$ cat src/rtl/prince_linear_pipe_pkg.sv
// Shared definitions for the PRINCE linear layer: mode encodings and the
// ShiftRows nibble permutations used around M'.
package prince_pkg;

    localparam int STATE_W = 64;

    typedef enum logic [1:0] {
        MODE_MP   = 2'b00,
        MODE_M    = 2'b01,
        MODE_MINV = 2'b10
    } mode_e;

    // Nibble 0 is the most significant nibble; out nibble i takes in nibble 5i mod 16.
    function automatic logic [STATE_W-1:0] sr_fwd(input logic [STATE_W-1:0] x);
        logic [STATE_W-1:0] y;
        y = '0;
        for (int i = 0; i < 16; i++) begin
            y[63-4*i -: 4] = x[63-4*((5*i) % 16) -: 4];
        end
        return y;
    endfunction

    function automatic logic [STATE_W-1:0] sr_inv(input logic [STATE_W-1:0] x);
        logic [STATE_W-1:0] y;
        y = '0;
        for (int i = 0; i < 16; i++) begin
            y[63-4*i -: 4] = x[63-4*((13*i) % 16) -: 4];
        end
        return y;
    endfunction

endpackage

$ cat src/rtl/prince_linear_pipe_if.sv
// Input and output stream of the shared linear-layer pipeline.
interface prince_linear_pipe_if #(
    parameter int NSHARES = 3
);
    import prince_pkg::*;

    localparam int DATA_W = STATE_W * NSHARES;

    // Valid/ready: a beat moves when valid & ready are both high at a rising
    // edge; a source holding valid keeps its payload stable until that edge.
    logic              in_valid;
    logic              in_ready;
    logic [1:0]        in_mode;
    logic [DATA_W-1:0] in_data;
    logic              out_valid;
    logic              out_ready;
    logic [DATA_W-1:0] out_data;

    modport master (
        output in_valid, in_mode, in_data, out_ready,
        input  in_ready, out_valid, out_data
    );

    modport slave (
        input  in_valid, in_mode, in_data, out_ready,
        output in_ready, out_valid, out_data
    );

endinterface

$ cat src/rtl/prince_linear_pipe_mprime_share.sv
// Combinational PRINCE M' = diag(M0, M1, M1, M0) on one 64-bit share.
module prince_mprime_share
    import prince_pkg::*;
(
    input  logic [STATE_W-1:0] x_i,
    output logic [STATE_W-1:0] y_o
);

    // Each output bit is the XOR of the same bit position in three of the four
    // nibbles of its chunk: XOR all four, then cancel the excluded nibble E.
    for (genvar c = 0; c < 4; c++) begin : g_chunk
        localparam int OFF = (c == 1 || c == 2) ? 0 : 3;
        for (genvar n = 0; n < 4; n++) begin : g_nib
            for (genvar b = 0; b < 4; b++) begin : g_bit
                localparam int E = (b - n + OFF + 4) % 4;
                assign y_o[16*c + 4*n + b] = x_i[16*c + b]      ^ x_i[16*c + 4 + b]
                                           ^ x_i[16*c + 8 + b]  ^ x_i[16*c + 12 + b]
                                           ^ x_i[16*c + 4*E + b];
            end
        end
    end

endmodule

$ cat src/rtl/prince_linear_pipe.sv
// Elastic pipeline applying M', M or M^-1 independently to each Boolean share;
// the transform is resolved before stage 0 and later stages only delay.
module prince_linear_pipe
    import prince_pkg::*;
#(
    parameter int NSHARES = 3,
    parameter int PIPE    = 1
) (
    input logic                   clk,
    input logic                   rst_n,
    prince_linear_pipe_if.slave   pipe_if
);

    localparam int DATA_W = STATE_W * NSHARES;

    logic              is_m;
    logic              is_minv;
    logic [DATA_W-1:0] xform;

    assign is_m    = (pipe_if.in_mode == MODE_M);
    assign is_minv = (pipe_if.in_mode == MODE_MINV);

    // Reserved mode 2'b11 falls through to plain M'.
    for (genvar s = 0; s < NSHARES; s++) begin : g_share
        logic [STATE_W-1:0] sh_in;
        logic [STATE_W-1:0] pre_mp;
        logic [STATE_W-1:0] post_mp;

        assign sh_in  = pipe_if.in_data[STATE_W*s +: STATE_W];
        assign pre_mp = is_minv ? sr_inv(sh_in) : sh_in;

        prince_mprime_share u_mprime (
            .x_i (pre_mp),
            .y_o (post_mp)
        );

        assign xform[STATE_W*s +: STATE_W] = is_m ? sr_fwd(post_mp) : post_mp;
    end

    logic [PIPE-1:0]   v_q;
    logic [PIPE-1:0]   v_d;
    logic [PIPE-1:0]   v_in;
    logic [PIPE-1:0]   ld;
    logic [PIPE-1:0]   rdy;
    logic [DATA_W-1:0] data_q [PIPE];
    logic [DATA_W-1:0] data_d [PIPE];

    // A stage can take a beat if it is empty or its content moves on this edge.
    always_comb begin : ready_chain
        logic chain;
        rdy   = '0;
        chain = pipe_if.out_ready;
        for (int k = PIPE - 1; k >= 0; k--) begin
            chain  = !v_q[k] | chain;
            rdy[k] = chain;
        end
    end

    for (genvar k = 0; k < PIPE; k++) begin : g_stage
        if (k == 0) begin : g_head
            assign v_in[k]   = pipe_if.in_valid;
            assign data_d[k] = xform;
        end else begin : g_tail
            assign v_in[k]   = v_q[k-1];
            assign data_d[k] = data_q[k-1];
        end
        assign v_d[k] = rdy[k] ? v_in[k] : v_q[k];
        // Data only moves on a real transfer, never on a bare valid.
        assign ld[k]  = rdy[k] & v_in[k];
    end

    always_ff @(posedge clk or negedge rst_n) begin
        if (!rst_n) begin
            v_q <= '0;
            for (int k = 0; k < PIPE; k++) begin
                data_q[k] <= '0;
            end
        end else begin
            v_q <= v_d;
            for (int k = 0; k < PIPE; k++) begin
                if (ld[k]) begin
                    data_q[k] <= data_d[k];
                end
            end
        end
    end

    assign pipe_if.in_ready  = rdy[0];
    assign pipe_if.out_valid = v_q[PIPE-1];
    assign pipe_if.out_data  = data_q[PIPE-1];

endmodule

$ cat src/flat_wrapper.sv
// flat-port wrapper written by rule: the top's interface ports become plain ports
module prince_linear_pipe_flat import prince_pkg::*;
#(
    parameter int NSHARES = 3,
    parameter int PIPE    = 1
)
  (clk, rst_n, pipe_if_in_valid, pipe_if_in_mode, pipe_if_in_data, pipe_if_out_ready, pipe_if_in_ready, pipe_if_out_valid, pipe_if_out_data);
  prince_linear_pipe_if #(.NSHARES(NSHARES)) pipe_if_i ();
  input logic clk;
  input logic rst_n;
  input wire logic [$bits(pipe_if_i.in_valid)-1:0] pipe_if_in_valid;
  input wire logic [$bits(pipe_if_i.in_mode)-1:0] pipe_if_in_mode;
  input wire logic [$bits(pipe_if_i.in_data)-1:0] pipe_if_in_data;
  input wire logic [$bits(pipe_if_i.out_ready)-1:0] pipe_if_out_ready;
  output wire logic [$bits(pipe_if_i.in_ready)-1:0] pipe_if_in_ready;
  output wire logic [$bits(pipe_if_i.out_valid)-1:0] pipe_if_out_valid;
  output wire logic [$bits(pipe_if_i.out_data)-1:0] pipe_if_out_data;
  assign pipe_if_i.in_valid = pipe_if_in_valid;
  assign pipe_if_i.in_mode = pipe_if_in_mode;
  assign pipe_if_i.in_data = pipe_if_in_data;
  assign pipe_if_i.out_ready = pipe_if_out_ready;
  assign pipe_if_in_ready = pipe_if_i.in_ready;
  assign pipe_if_out_valid = pipe_if_i.out_valid;
  assign pipe_if_out_data = pipe_if_i.out_data;
  prince_linear_pipe #(.NSHARES(NSHARES), .PIPE(PIPE)) u_core (.clk(clk), .rst_n(rst_n), .pipe_if(pipe_if_i));
endmodule
$ cat config.mk
export PLATFORM = asap7
export DESIGN_NAME = prince_linear_pipe_flat
export DESIGN_NICKNAME = d
export VERILOG_FILES = /design/src/rtl/prince_linear_pipe_pkg.sv /design/src/rtl/prince_linear_pipe_if.sv /design/src/rtl/prince_linear_pipe_mprime_share.sv /design/src/rtl/prince_linear_pipe.sv /design/src/flat_wrapper.sv
export SDC_FILE = /design/constraint.sdc
export NUM_CORES = 1
export LEC_CHECK = 0
export ABC_AREA = 1
export BUFFER_PORTS_ARGS = -buffer_cell BUFx4_ASAP7_75t_R
export CAP_MARGIN = 20
export CELL_PAD_IN_SITES_DETAIL_PLACEMENT = 0
export CELL_PAD_IN_SITES_GLOBAL_PLACEMENT = 2
export CORE_MARGIN = 1
export CORE_UTILIZATION = 25
export CORNER = WC
export CTS_CLUSTER_DIAMETER = 10
export DETAILED_ROUTE_END_ITERATION = 7
export HOLD_SLACK_MARGIN = 12.0
export PLACE_DENSITY = 0.71
export SYNTH_ARGS = -nofsm -noshare
export SYNTH_HDL_FRONTEND = slang
export SYNTH_HIERARCHICAL = 1
export SYNTH_MINIMUM_KEEP_SIZE = 0
export SYNTH_SLANG_ARGS = --single-unit
$ cat constraint.sdc
# times in ps, capacitances in fF
create_clock -name clk -period 470 [get_ports clk]
set_input_delay 23.5 -clock clk [delete_from_list [all_inputs] [get_ports clk]]
set_output_delay 23.5 -clock clk [all_outputs]
set_load 5 [all_outputs]
Yosys cells after proc, flatten, opt, wreduce, memory -nomap -nowiden. Index checks and enable logic that the tools add are counted.

$add $sub $neg: 0. $mul: 0. Div/mod/pow operators: 0. Magnitude comparators: 0. Equality and inequality tests: 2. Shift operators: 0. Muxes and demuxes: 6. Bitwise logic cells: 338. Reductions and logical operators: 1.

Operators with widths (number): $mux W60 (6); $xor A1 B1 Y1 (336); $eq A2 B1 Y1 const B (1); $eq A2 B2 Y1 const B (1); $and A1 B1 Y1 (1); $logic_not A1 Y1 (1); $or A1 B1 Y1 (1).

Register bits: 193. Bits in latches: 0. RAM bits: 0. Memory bits (read-only): 0. Input port bits: 198. Word-level logic and storage cells: 349. Memories: 0.

Longest topological paths before layout. Gate-level depths: netlist of the first run.

Word-level depth: 7. Gate-level depth with buffers: 15.

Modules after synthesis. The synthesis of the first run kept the hierarchy.

Modules (own cells, without submodules): prince_linear_pipe (times used 1, cells an instance 1842, area an instance 213.335 µm², seq. area each 73.162 µm²); prince_mprime_share (times used 3, cells an instance 384, area an instance 40.299 µm², seq. area each 0.000 µm²).

Least setup slack after synthesis of the first run. No wires, ideal clock.

Kind: input port to flip-flop. Start: input port pipe_if_in_mode[1]. End: register u_core.data_q (netlist bit u_core/pipe_if.out_data[16]). Setup time: 37.2 ps. Arrival: 495.2 ps. Data required time: 432.8 ps. Setup slack: -62.4 ps. Stages on the path: 15. Buffers on the path: 3. Cell sequence: BUFx3 > NAND2x1 > BUFx2 > BUFx3 > NOR2x1 > AO21x1 > XOR2x2 > NAND2x1 > AOI21x1 > OAI21x1 > NAND2x2 > INVx1 > OAI21x1 > NAND2x1 > OAI21x1.

Longest elaborated chain between the ends: 7. Elaborated cells between the ends (all ways): 12. Classes of those cells: eq/ne: 2; mux: 2; bitwise: 8.

Ends and longest elaborated chain: start: declaration (line flat_wrapper.sv:12) `input wire logic [$bits(pipe_if_i.in_mode)-1:0] pipe_if_in_mode;`; $eq A2 B2 Y1 (line prince_linear_pipe.sv:21) `assign is_minv = (pipe_if.in_mode == MODE_MINV);`; $mux W60 (line prince_linear_pipe.sv:30) `assign pre_mp = is_minv ? sr_inv(sh_in) : sh_in;`; via u_core.g_share[0].pre_mp[20] (line prince_linear_pipe.sv:26) `logic [STATE_W-1:0] pre_mp;`; $xor A1 B1 Y1 (line prince_linear_pipe_mprime_share.sv:16) `assign y_o[16*c + 4*n + b] = x_i[16*c + b] ^ x_i[16*c + 4 + b]`; $xor A1 B1 Y1 (2 in a row) (line prince_linear_pipe_mprime_share.sv:17) `^ x_i[16*c + 8 + b] ^ x_i[16*c + 12 + b]`; $xor A1 B1 Y1 (line prince_linear_pipe_mprime_share.sv:18) `^ x_i[16*c + 4*E + b];`; via u_core.g_share[0].post_mp[16] (line prince_linear_pipe.sv:27) `logic [STATE_W-1:0] post_mp;`; $mux W60 (line prince_linear_pipe.sv:37) `assign xform[STATE_W*s +: STATE_W] = is_m ? sr_fwd(post_mp) : post_mp;`; end signal: indexed assignment (line prince_linear_pipe.sv:82) `data_q[k] <= data_d[k];`; end: declaration (line prince_linear_pipe.sv:45) `logic [DATA_W-1:0] data_q [PIPE];`.

The timed path passes the listed nets, and every way through them passes these cells. A chain may end at the register's enable or synchronous reset.

Final worst setup path of the first run.
Start: input port pipe_if_in_mode[1]. End: register u_core.data_q (netlist bit u_core/pipe_if.out_data[8]).

Longest elaborated chain between the ends: 7. Elaborated cells between the ends (all ways): 12. Classes of those cells: eq/ne: 2; mux: 2; bitwise: 8.

Ends and longest elaborated chain (line): $eq A2 B2 Y1 (*) (prince_linear_pipe.sv:21); $mux W60 (*) (prince_linear_pipe.sv:30); via u_core.g_share[0].pre_mp[4] (prince_linear_pipe.sv:26); $xor A1 B1 Y1 (prince_linear_pipe_mprime_share.sv:16); $xor A1 B1 Y1 (2 in a row) (prince_linear_pipe_mprime_share.sv:17); $xor A1 B1 Y1 (*) (prince_linear_pipe_mprime_share.sv:18); via u_core.g_share[0].post_mp[8] (prince_linear_pipe.sv:27); $mux W60 (*) (prince_linear_pipe.sv:37).

Mark *: on every way through the listed nets, which the timed path passes. The rest lies on a longest branch.

==> impl_metrics.toml, run 1 <==
[placement]
portBuffers = 391
dp.cells = 4407
place.gp.congestion = 0.575
pre_cts_ws_ps = -90.2
dp_hpwl_mm = 9.00

[sta]
setup_viol = 4
hold-worst-slack_ps = 23.0
min_period_ps = 479
finalCritPeriodShare = 1.02
slew_viol_final = 0
slew_headroom = 0.160
final-hold-violation-count = 0
tightest_slew_ps = 269
grt_setup_unrepaired = "true"
setup_ws_ps = -9.19
finalSetupTns_ps = -19.4
fmax_mhz = 2090
clock_skew_ps = 9.54

[floorplanning]
rows = 135
design.die.area_um2 = 1490
num_io_pins = 392
die_w_um = 38.6
die_y_um = 38.6
initial_core_util = 0.251
core_um2 = 1330

[critical_path]
reg2reg_from = "u_core/pipe_if.out_valid"
crit_path_max_incr_delay_ps = 49
critPathTopFamily = "buffers and inverters"
crit_required_ps = 577
critPathKind = "in2reg"
timing.critical_path.fanout_max = 8
crit_chain = "BUFx2, BUFx10, NAND2x2, BUFx6f, BUFx2, BUFx6f, NOR2x1, AO21x2, BUFx3, AND2x2, OAI21x1, AOI21x1, OAI21x1, NAND2x2, INVx2, OAI21x1, NAND2x1, OAI21x1"
startpoint_type = "input port"
path_common_cell = "OAI21x1"
rrSetupSlack_ps = 10
rr_worst_depth = 9
endpoint_kind = "flop"
slowest_stage = "BUFx6f"
cp.arrival_ps = 586
path_buf_inv = 7
reg2reg_to = "u_core/pipe_if.out_data[71]"

[synthesis]
synth_warnings = 36
synth.distinct_cells = 15
syn-cell-area_um2 = 334
syn_avg_cell_area_um2 = 0.112
synth_seq_cells = 193
syn_inst = 2994
ys_seq_area_frac = 0.219

[power_and_ir_drop]
leakage_nw = 4870
combPwrFrac = 0.615
power.internal_w = 0.00123
clkPwrFrac = 0.184
switching_share = 0.456
p_seq_frac = 0.202
cellPowerDensity_nw_per_um2 = 4960
irDropWorstVdd_uv = 2230
p_switching_w = 0.00103
power_w = 0.00226

[clock_tree]
cts_buffer_depth = 2
cts_made_buffers = 17
tritoncts = "built"
path_clk_slew_ps = 22
clkLatencyLatePin_ps = 128
cts-root-buf = "BUFx8"
htreeDepth = 4
clock-sinks = 193

[finish]
layout-drive-gt1-share = 0.391
fin_nets = 4432
fin_cells = 4585
num-fill-cells = 6851
register_area_um2 = 73.2
area_delta_synth_final_pct = 36.5
antenna_cells = 0
multi_input_area_um2 = 227

[run]
maxCapViolCount = 0

[hold_path]
hold_start = "pipe_if_in_data[29]"
whs_endpoint = "u_core/pipe_if.out_data[1]"
hp-class = "in2reg"
hold_depth = 7

[detailed_routing]
drc = 0
drt_pre_antenna_iters = 4
drt_iter0_drc = 232
route.antenna.remaining_nets = 0
finalWirelength_mm = 10.8
post_drt_wl_per_cell_um = 2.36
num_vias = 29000
vias_per_cell = 6.34

[global_routing]
grt_max_degree = 59
grt_usage = 0.0881
grt_remaining_overflow = 0
grt_pass1_wl_mm = 16.0
grt_pass1_vias = 26700

[status]
outcome = "finished with violations"
violations = "negative setup slack"
==> worst max path at each step <==
stage / start / to / depth (start not counted)
after global placement: pipe_if_in_mode[0] / u_core/pipe_if.out_data[31] / 15
final: pipe_if_in_mode[1] / u_core/pipe_if.out_data[8] / 18
after CTS: u_core/pipe_if.out_valid / pipe_if_in_ready / 5
after floorplan: pipe_if_in_mode[1] / u_core/pipe_if.out_data[183] / 15
after detailed placement: pipe_if_in_mode[0] / u_core/pipe_if.out_data[72] / 16
after global routing: pipe_if_in_mode[1] / u_core/pipe_if.out_data[8] / 17
==> final cells by class <==
cell class	instances	share of cell area
Tie cell	193	0.0185
Sequential cell	193	0.160
Inverter	594	0.0585
Multi-Input combinational cell	2069	0.498
Clock inverter	11	0.00294
Clock buffer	21	0.0134
Timing Repair Buffer	1166	0.227
Tap cell	338	0.0216
==> worst min-delay path, stage by stage <==
cell and delay [ps]:
BUFx2 19, BUFx4 36, AOI21x1 18, OAI21x1 23, NAND2x2 14, NOR2x1 23
OAI21x1 15
==> power by group through the flow <==
stage,logic [W],clock network (W),registers (W)
6_report,0.00139,0.000416,0.000456
2_1_floorplan,0.000923,0,0.000458
3_3_place_gp,0.00138,0,0.000463
4_1_cts,0.00140,0.000427,0.000457
5_1_grt,0.00147,0.000440,0.000460
3_5_place_dp,0.00138,0,0.000464
==> layer usage <==
layer,track usage,wire length [µm],share of wire
M4,0.0275,721,0.067
M6,0,0,0
M3,0.179,5260,0.49
M2,0.206,4590,0.42
M5,0.0161,263,0.024
M7,0,0,0
==> through the flow <==
step / cell area (µm²) / utilization
5_1_grt: 456 / 0.343
3_5_place_dp: 437 / 0.328
4_1_cts: 454 / 0.341
3_3_place_gp: 437 / 0.328
6_report: 456 / 0.343
2_1_floorplan: 348 / -
==> cell usage in the layout, fill, tap and decap left out, drive strengths merged, types with 85 or more instances in the layout <==
cell type / netlist / final
BUF: 137 / 1187
NAND2: 530 / 530
TIEHI: 1 / 193
OAI21: 792 / 792
INV: 594 / 604
AOI21: 193 / 193
DFFASRHQN: 193 / 193
AO21: 85 / 85
NOR2: 253 / 253
==> sequential cells by signal, indices dropped and copies added, names as in the netlist <==
signal / count
u_core/pipe_if.out_data: 192
u_core/pipe_if.out_valid: 1
==> cells by family (layout without fill, tap and decap cells) <==
family	count (synthesis)	after routing	synth area share
other	1	193	0.000131
buffers and inverters	731	1792	0.108
DFF	193	193	0.219
xor gates and xnor gates	84	84	0.0403
and+or+nand+nor	831	831	0.241
AOI/OAI and AO/OA	1154	1154	0.392
==> cells in the mapped netlist <==
library cell	count	area [µm²]
NAND2x2	133	19.4
XOR2x2	84	13.5
NAND2x1	397	34.7
AO21x1	85	7.44
OAI21x1	792	92.4
INVx1	592	25.9
TIEHIx1	1	0.0437
OA21x2	84	8.57
BUFx2	123	8.97
NOR2x1	253	22.1
AND2x2	48	4.20
BUFx3	14	1.22
AOI21x1	193	22.5
DFFASRHQNx1	193	73.2
INVx2	2	0.117
==> timing repair <==
item,in CTS,in global routing
endpoints found under the hold margin,339,1
pin swaps,1,15
setup buffers,2,20
endpoints found under the setup margin,1,15
hold buffers,123,1
(Power assumes the default switching activity.)
==> run 2: changes to the inputs <==
--- a/config.mk
+++ b/config.mk
@@ -16,7 +16,8 @@
 export CTS_CLUSTER_DIAMETER = 10
 export DETAILED_ROUTE_END_ITERATION = 7
 export HOLD_SLACK_MARGIN = 12.0
-export PLACE_DENSITY = 0.71
+export PLACE_DENSITY = 0.68
+export SKIP_CTS_REPAIR_TIMING = 1
 export SYNTH_ARGS = -nofsm -noshare
 export SYNTH_HDL_FRONTEND = slang
 export SYNTH_HIERARCHICAL = 1
==> constraint.sdc (replaced) <==
# times in ps, capacitances in fF
create_clock -name clk -period 570 [get_ports clk]
set_input_delay 28.5 -clock clk [delete_from_list [all_inputs] [get_ports clk]]
set_output_delay 28.5 -clock clk [all_outputs]
set_load 5 [all_outputs]
==> impl_metrics.toml, run 2 (same netlist as run 1, synthesis figures left out) <==
[critical_path]
critPathKind = "reg2out"
startpoint_type = "flop"
timing.critical_path.fanout_max = 28
endpoint_kind = "output pin"
reg2reg_from = "u_core/pipe_if.out_valid"
rr_worst_depth = 7
crit_required_ps = 542
reg2reg_to = "u_core/pipe_if.out_data[86]"
cp.arrival_ps = 485
rrSetupSlack_ps = 131

[finish]
multi_input_area_um2 = 225
register_area_um2 = 73.2
final_cell_mix = "OAI21x1 (792), INVx1 (591), NAND2x1 (397), BUFx4 (389), BUFx2 (387)"
antenna_cells = 0
layout-drive-gt1-share = 0.313
area_delta_synth_final_pct = 27.9
layout_commonest_cell = "OAI21x1"
largest_reg_flops = 192
fin_util = 0.321
fin_nets = 4110
num-fill-cells = 6822

[status]
outcome = "completed"

[power_and_ir_drop]
clkPwrFrac = 0.193
p_seq_frac = 0.211
p_switching_w = 0.000840
irDropWorstVdd_uv = 1940
combPwrFrac = 0.596
leakage_nw = 4370
power.internal_w = 0.000939
switching_share = 0.471
cellPowerDensity_nw_per_um2 = 4170

[floorplanning]
rows = 135
die_w_um = 38.6
design.die.area_um2 = 1490
initial_core_util = 0.251
die_y_um = 38.6
core_um2 = 1330
num_io_pins = 392

[clock_tree]
clock-sinks = 193
path_clk_slew_ps = 27
cts_buffer_depth = 2
tritoncts = "built"
htreeDepth = 4
clkLatencyLatePin_ps = 128
cts_made_buffers = 17
cts-root-buf = "BUFx8"

[hold_path]
whs_endpoint = "u_core/pipe_if.out_data[89]"
hp-class = "in2reg"
hold_start = "pipe_if_in_data[77]"
hold_depth = 5

[run]
maxCapViolCount = 0

[sta]
setup_viol = 0
slew_headroom = 0.235
final-hold-violation-count = 0
fmax_mhz = 1950
slew_viol_final = 0
grt_setup_unrepaired = "false"
finalCritPeriodShare = 0.901
hold-worst-slack_ps = 19.2
clock_skew_ps = 9.86
tightest_slew_ps = 245
min_period_ps = 514

[detailed_routing]
wirelength_m2_mm = 4.61
wl_m3_mm = 5.09
finalWirelength_mm = 10.8
drt_pre_antenna_iters = 4
post_drt_wl_per_cell_um = 2.52
vias_per_cell = 6.52
drc = 0
num_vias = 27800
route.antenna.remaining_nets = 0
drt_iter0_drc = 307
route.m4.wl_um = 824
top_layer = "M5"

[placement]
place.gp.congestion = 0.577
portBuffers = 391
dp_hpwl_mm = 8.93

[global_routing]
grt_remaining_overflow = 0
grt_usage = 0.0861
grt_pass1_wl_mm = 15.4
grt_max_degree = 63
grt_pass1_vias = 24400
-- run 2: changes by cell type in the layout (fill, tap and decap cells not counted), sizes merged --
cell | previous run | this run
CKINVDC | 1 | 7
BUF | 1187 | 863
INV | 604 | 600
-- run 2: worst max path at each step --
stage	from	to	slack, ps	depth (start not counted)
after CTS	u_core/pipe_if.out_valid	pipe_if_in_ready	41	5
final	u_core/pipe_if.out_valid	pipe_if_in_ready	56	5
after global placement	pipe_if_in_mode[0]	u_core/pipe_if.out_data[136]	0.1	17
after detailed placement	pipe_if_in_mode[0]	u_core/pipe_if.out_data[136]	-1	17
after global routing	u_core/pipe_if.out_valid	pipe_if_in_ready	25	5
after floorplan	pipe_if_in_mode[1]	u_core/pipe_if.out_data[16]	33	15
-- run 2: area by class of cell --
| type | instances | area share |
|---|---|---|
| inverters | 594 | 0.0611 |
| clock inverters | 13 | 0.00716 |
| multi-input cells | 2069 | 0.526 |
| clock buffers | 19 | 0.0131 |
| flip-flops and latches | 193 | 0.171 |
| tie cells | 193 | 0.0198 |
| well taps | 338 | 0.0231 |
| repair buffers | 844 | 0.179 |
-- run 2: metal layers --
metal	track usage	vias up
M7	0	-
M6	0	0
M5	0.0167	0
M4	0.0328	204
M3	0.167	1125
M2	0.204	15400
M1	-	11100
-- run 2: worst max-delay path, stage by stage, from the launching register on --
cell and delay, ps:
DFFASRHQNx1 105, NOR2x1 36, BUFx6f 43, BUFx5 73
INVx1 30, BUFx4 54
-- run 2: stage by stage --
stage / worst slack (ps) / power [W] / instance area, µm² / instances / setup TNS [ps]
2_1_floorplan: 32.6 / 0.00113 / 343 / 3186 / 0
3_3_place_gp: 0.136 / 0.00144 / 410 / 4114 / 0
3_5_place_dp: -1.17 / 0.00144 / 410 / 4114 / -1.52
4_1_cts: 40.6 / 0.00179 / 419 / 4146 / 0
5_1_grt: 25.3 / 0.00186 / 427 / 4263 / 0
6_report: 56.3 / 0.00178 / 427 / 4263 / 0
-- run 2: power by group through the flow --
stage | Sequential (W) | Clock (W) | Combinational [W]
after floorplan | 0.000378 | 0 | 0.000747
after global placement | 0.000382 | 0 | 0.00106
after detailed placement | 0.000382 | 0 | 0.00106
after CTS | 0.000376 | 0.000353 | 0.00106
after global routing | 0.000379 | 0.000364 | 0.00112
final | 0.000376 | 0.000344 | 0.00106
==> run 3: changes to the inputs <==
--- a/config.mk
+++ b/config.mk
@@ -9,14 +9,14 @@
 export BUFFER_PORTS_ARGS = -buffer_cell BUFx4_ASAP7_75t_R
 export CAP_MARGIN = 20
 export CELL_PAD_IN_SITES_DETAIL_PLACEMENT = 0
-export CELL_PAD_IN_SITES_GLOBAL_PLACEMENT = 2
+export CELL_PAD_IN_SITES_GLOBAL_PLACEMENT = 1
 export CORE_MARGIN = 1
 export CORE_UTILIZATION = 25
 export CORNER = WC
 export CTS_CLUSTER_DIAMETER = 10
 export DETAILED_ROUTE_END_ITERATION = 7
 export HOLD_SLACK_MARGIN = 12.0
-export PLACE_DENSITY = 0.68
+export PLACE_DENSITY = 0.59
 export SKIP_CTS_REPAIR_TIMING = 1
 export SYNTH_ARGS = -nofsm -noshare
 export SYNTH_HDL_FRONTEND = slang
==> impl_metrics.toml, run 3 (same netlist as run 1, synthesis figures left out) <==
[detailed_routing]
finalWirelength_mm = 10.7
post_drt_wl_per_cell_um = 2.42
wirelength_m2_mm = 4.58
drc = 0
route.antenna.remaining_nets = 0
drt_iter0_drc = 296
drt_pre_antenna_iters = 4
vias_per_cell = 6.39
top_layer = "M5"
route.m4.wl_um = 776
wl_m3_mm = 5.11
num_vias = 28400

[sta]
slew_headroom = 0.226
setup_viol = 0
setup_ws_ps = 93.3
min_period_ps = 477
grt_setup_unrepaired = "false"
tightest_slew_ps = 248
finalCritPeriodShare = 0.836
slew_viol_final = 0
fmax_mhz = 2100
final-hold-violation-count = 0
clock_skew_ps = 10.9
finalSetupTns_ps = 0

[clock_tree]
path_clk_slew_ps = 22
clock-sinks = 193
htreeDepth = 4
cts_made_buffers = 17
tritoncts = "built"
clkLatencyLatePin_ps = 128
cts-root-buf = "BUFx8"
cts_buffer_depth = 2

[power_and_ir_drop]
irDropWorstVdd_uv = 1900
cellPowerDensity_nw_per_um2 = 4140
power_w = 0.00182
leakage_nw = 4580

[critical_path]
critPathKind = "in2reg"
cp.arrival_ps = 564
startpoint_type = "input port"
timing.critical_path.fanout_max = 20
crit_required_ps = 657
endpoint_kind = "flop"

[placement]
pre_cts_ws_ps = -9.60
place.gp.congestion = 0.576
portBuffers = 391
dp.cells = 4328
dp_hpwl_mm = 9.00

[global_routing]
grt_usage = 0.0869
grt_pass1_vias = 25600
grt_max_degree = 59
grt_remaining_overflow = 0
grt_pass1_wl_mm = 15.6

[finish]
layout-drive-gt1-share = 0.343
fin_util = 0.330
area_delta_synth_final_pct = 31.5
final_cell_mix = "OAI21x1 (792), INVx1 (591), BUFx2 (550), NAND2x1 (397), BUFx4 (389)"
layout_commonest_cell = "OAI21x1"
fin_cells = 4442
antenna_cells = 0
fin_nets = 4290
largest_reg_flops = 192

[floorplanning]
core_um2 = 1330
initial_core_util = 0.251
rows = 135
die_w_um = 38.6
die_y_um = 38.6
design.die.area_um2 = 1490
num_io_pins = 392

[run]
maxCapViolCount = 0

[status]
outcome = "completed"

[hold_path]
hp-class = "in2reg"
==> run 3: worst max-delay path: stages <==
cell,delay [ps]
BUFx4,32
INVx4,12
NAND2x1,37
BUFx6f,56
BUFx6f,48
NOR2x1,18
AO21x1,49
XOR2x2,68
NAND2x1,24
AOI21x1,28
OAI21x1,24
NAND2x2,24
INVx1,18
OAI21x1,14
NAND2x1,20
OAI21x1,21
BUFx2,29
==> run 3: report_power, final <==
part,internal (W),total (W),switching (W),leakage (nW)
registers,0.000349,0.000377,0.0000269,442
logic,0.000444,0.00111,0.000660,3990
clock network,0.000188,0.000334,0.000146,147
total,0.000981,0.00182,0.000833,4580
==> run 3: layout make-up <==
cell class	count	area, µm²
fill	6781	891
multi-input combinational	2069	225
timing repair buffer	1024	89.7
sequential	193	73.2
inverter	594	26.1
tap	338	9.86
tie	193	8.44
clock buffer	22	6.17
clock inverter	9	1.25
==> run 3: final timing paths <==
kind / start / endpoint / slack, ps / cells past startpoint
worst max-delay path: pipe_if_in_mode[0] / u_core/pipe_if.out_data[145] / 93 / 17
worst min-delay path: pipe_if_in_data[174] / u_core/pipe_if.out_data[186] / 19 / 7
worst max register to register: u_core/pipe_if.out_valid / u_core/pipe_if.out_data[94] / 149 / 6
worst min register to register: u_core/pipe_if.out_data[173] / u_core/pipe_if.out_data[173] / 82 / 1
max in group asynchronous: rst_n / u_core/pipe_if.out_data[138] / 463 / 5
min in group asynchronous: rst_n / u_core/pipe_if.out_data[174] / 26 / 5
==> run 3: routing by layer <==
metal  up-vias  track usage
M1       11400            -
M2       15600        0.204
M3        1112        0.170
M4         206       0.0313
M5           0       0.0189
M6           0            0
M7           -            0
==> run 3: per-stage QoR <==
| step | area [µm²] | hold WS, ps |
|---|---|---|
| 2_1_floorplan | 343 | 0.252 |
| 3_3_place_gp | 426 | 61.0 |
| 3_5_place_dp | 426 | 60.1 |
| 4_1_cts | 433 | -92.7 |
| 5_1_grt | 440 | 12.3 |
| 6_report | 440 | 19.3 |
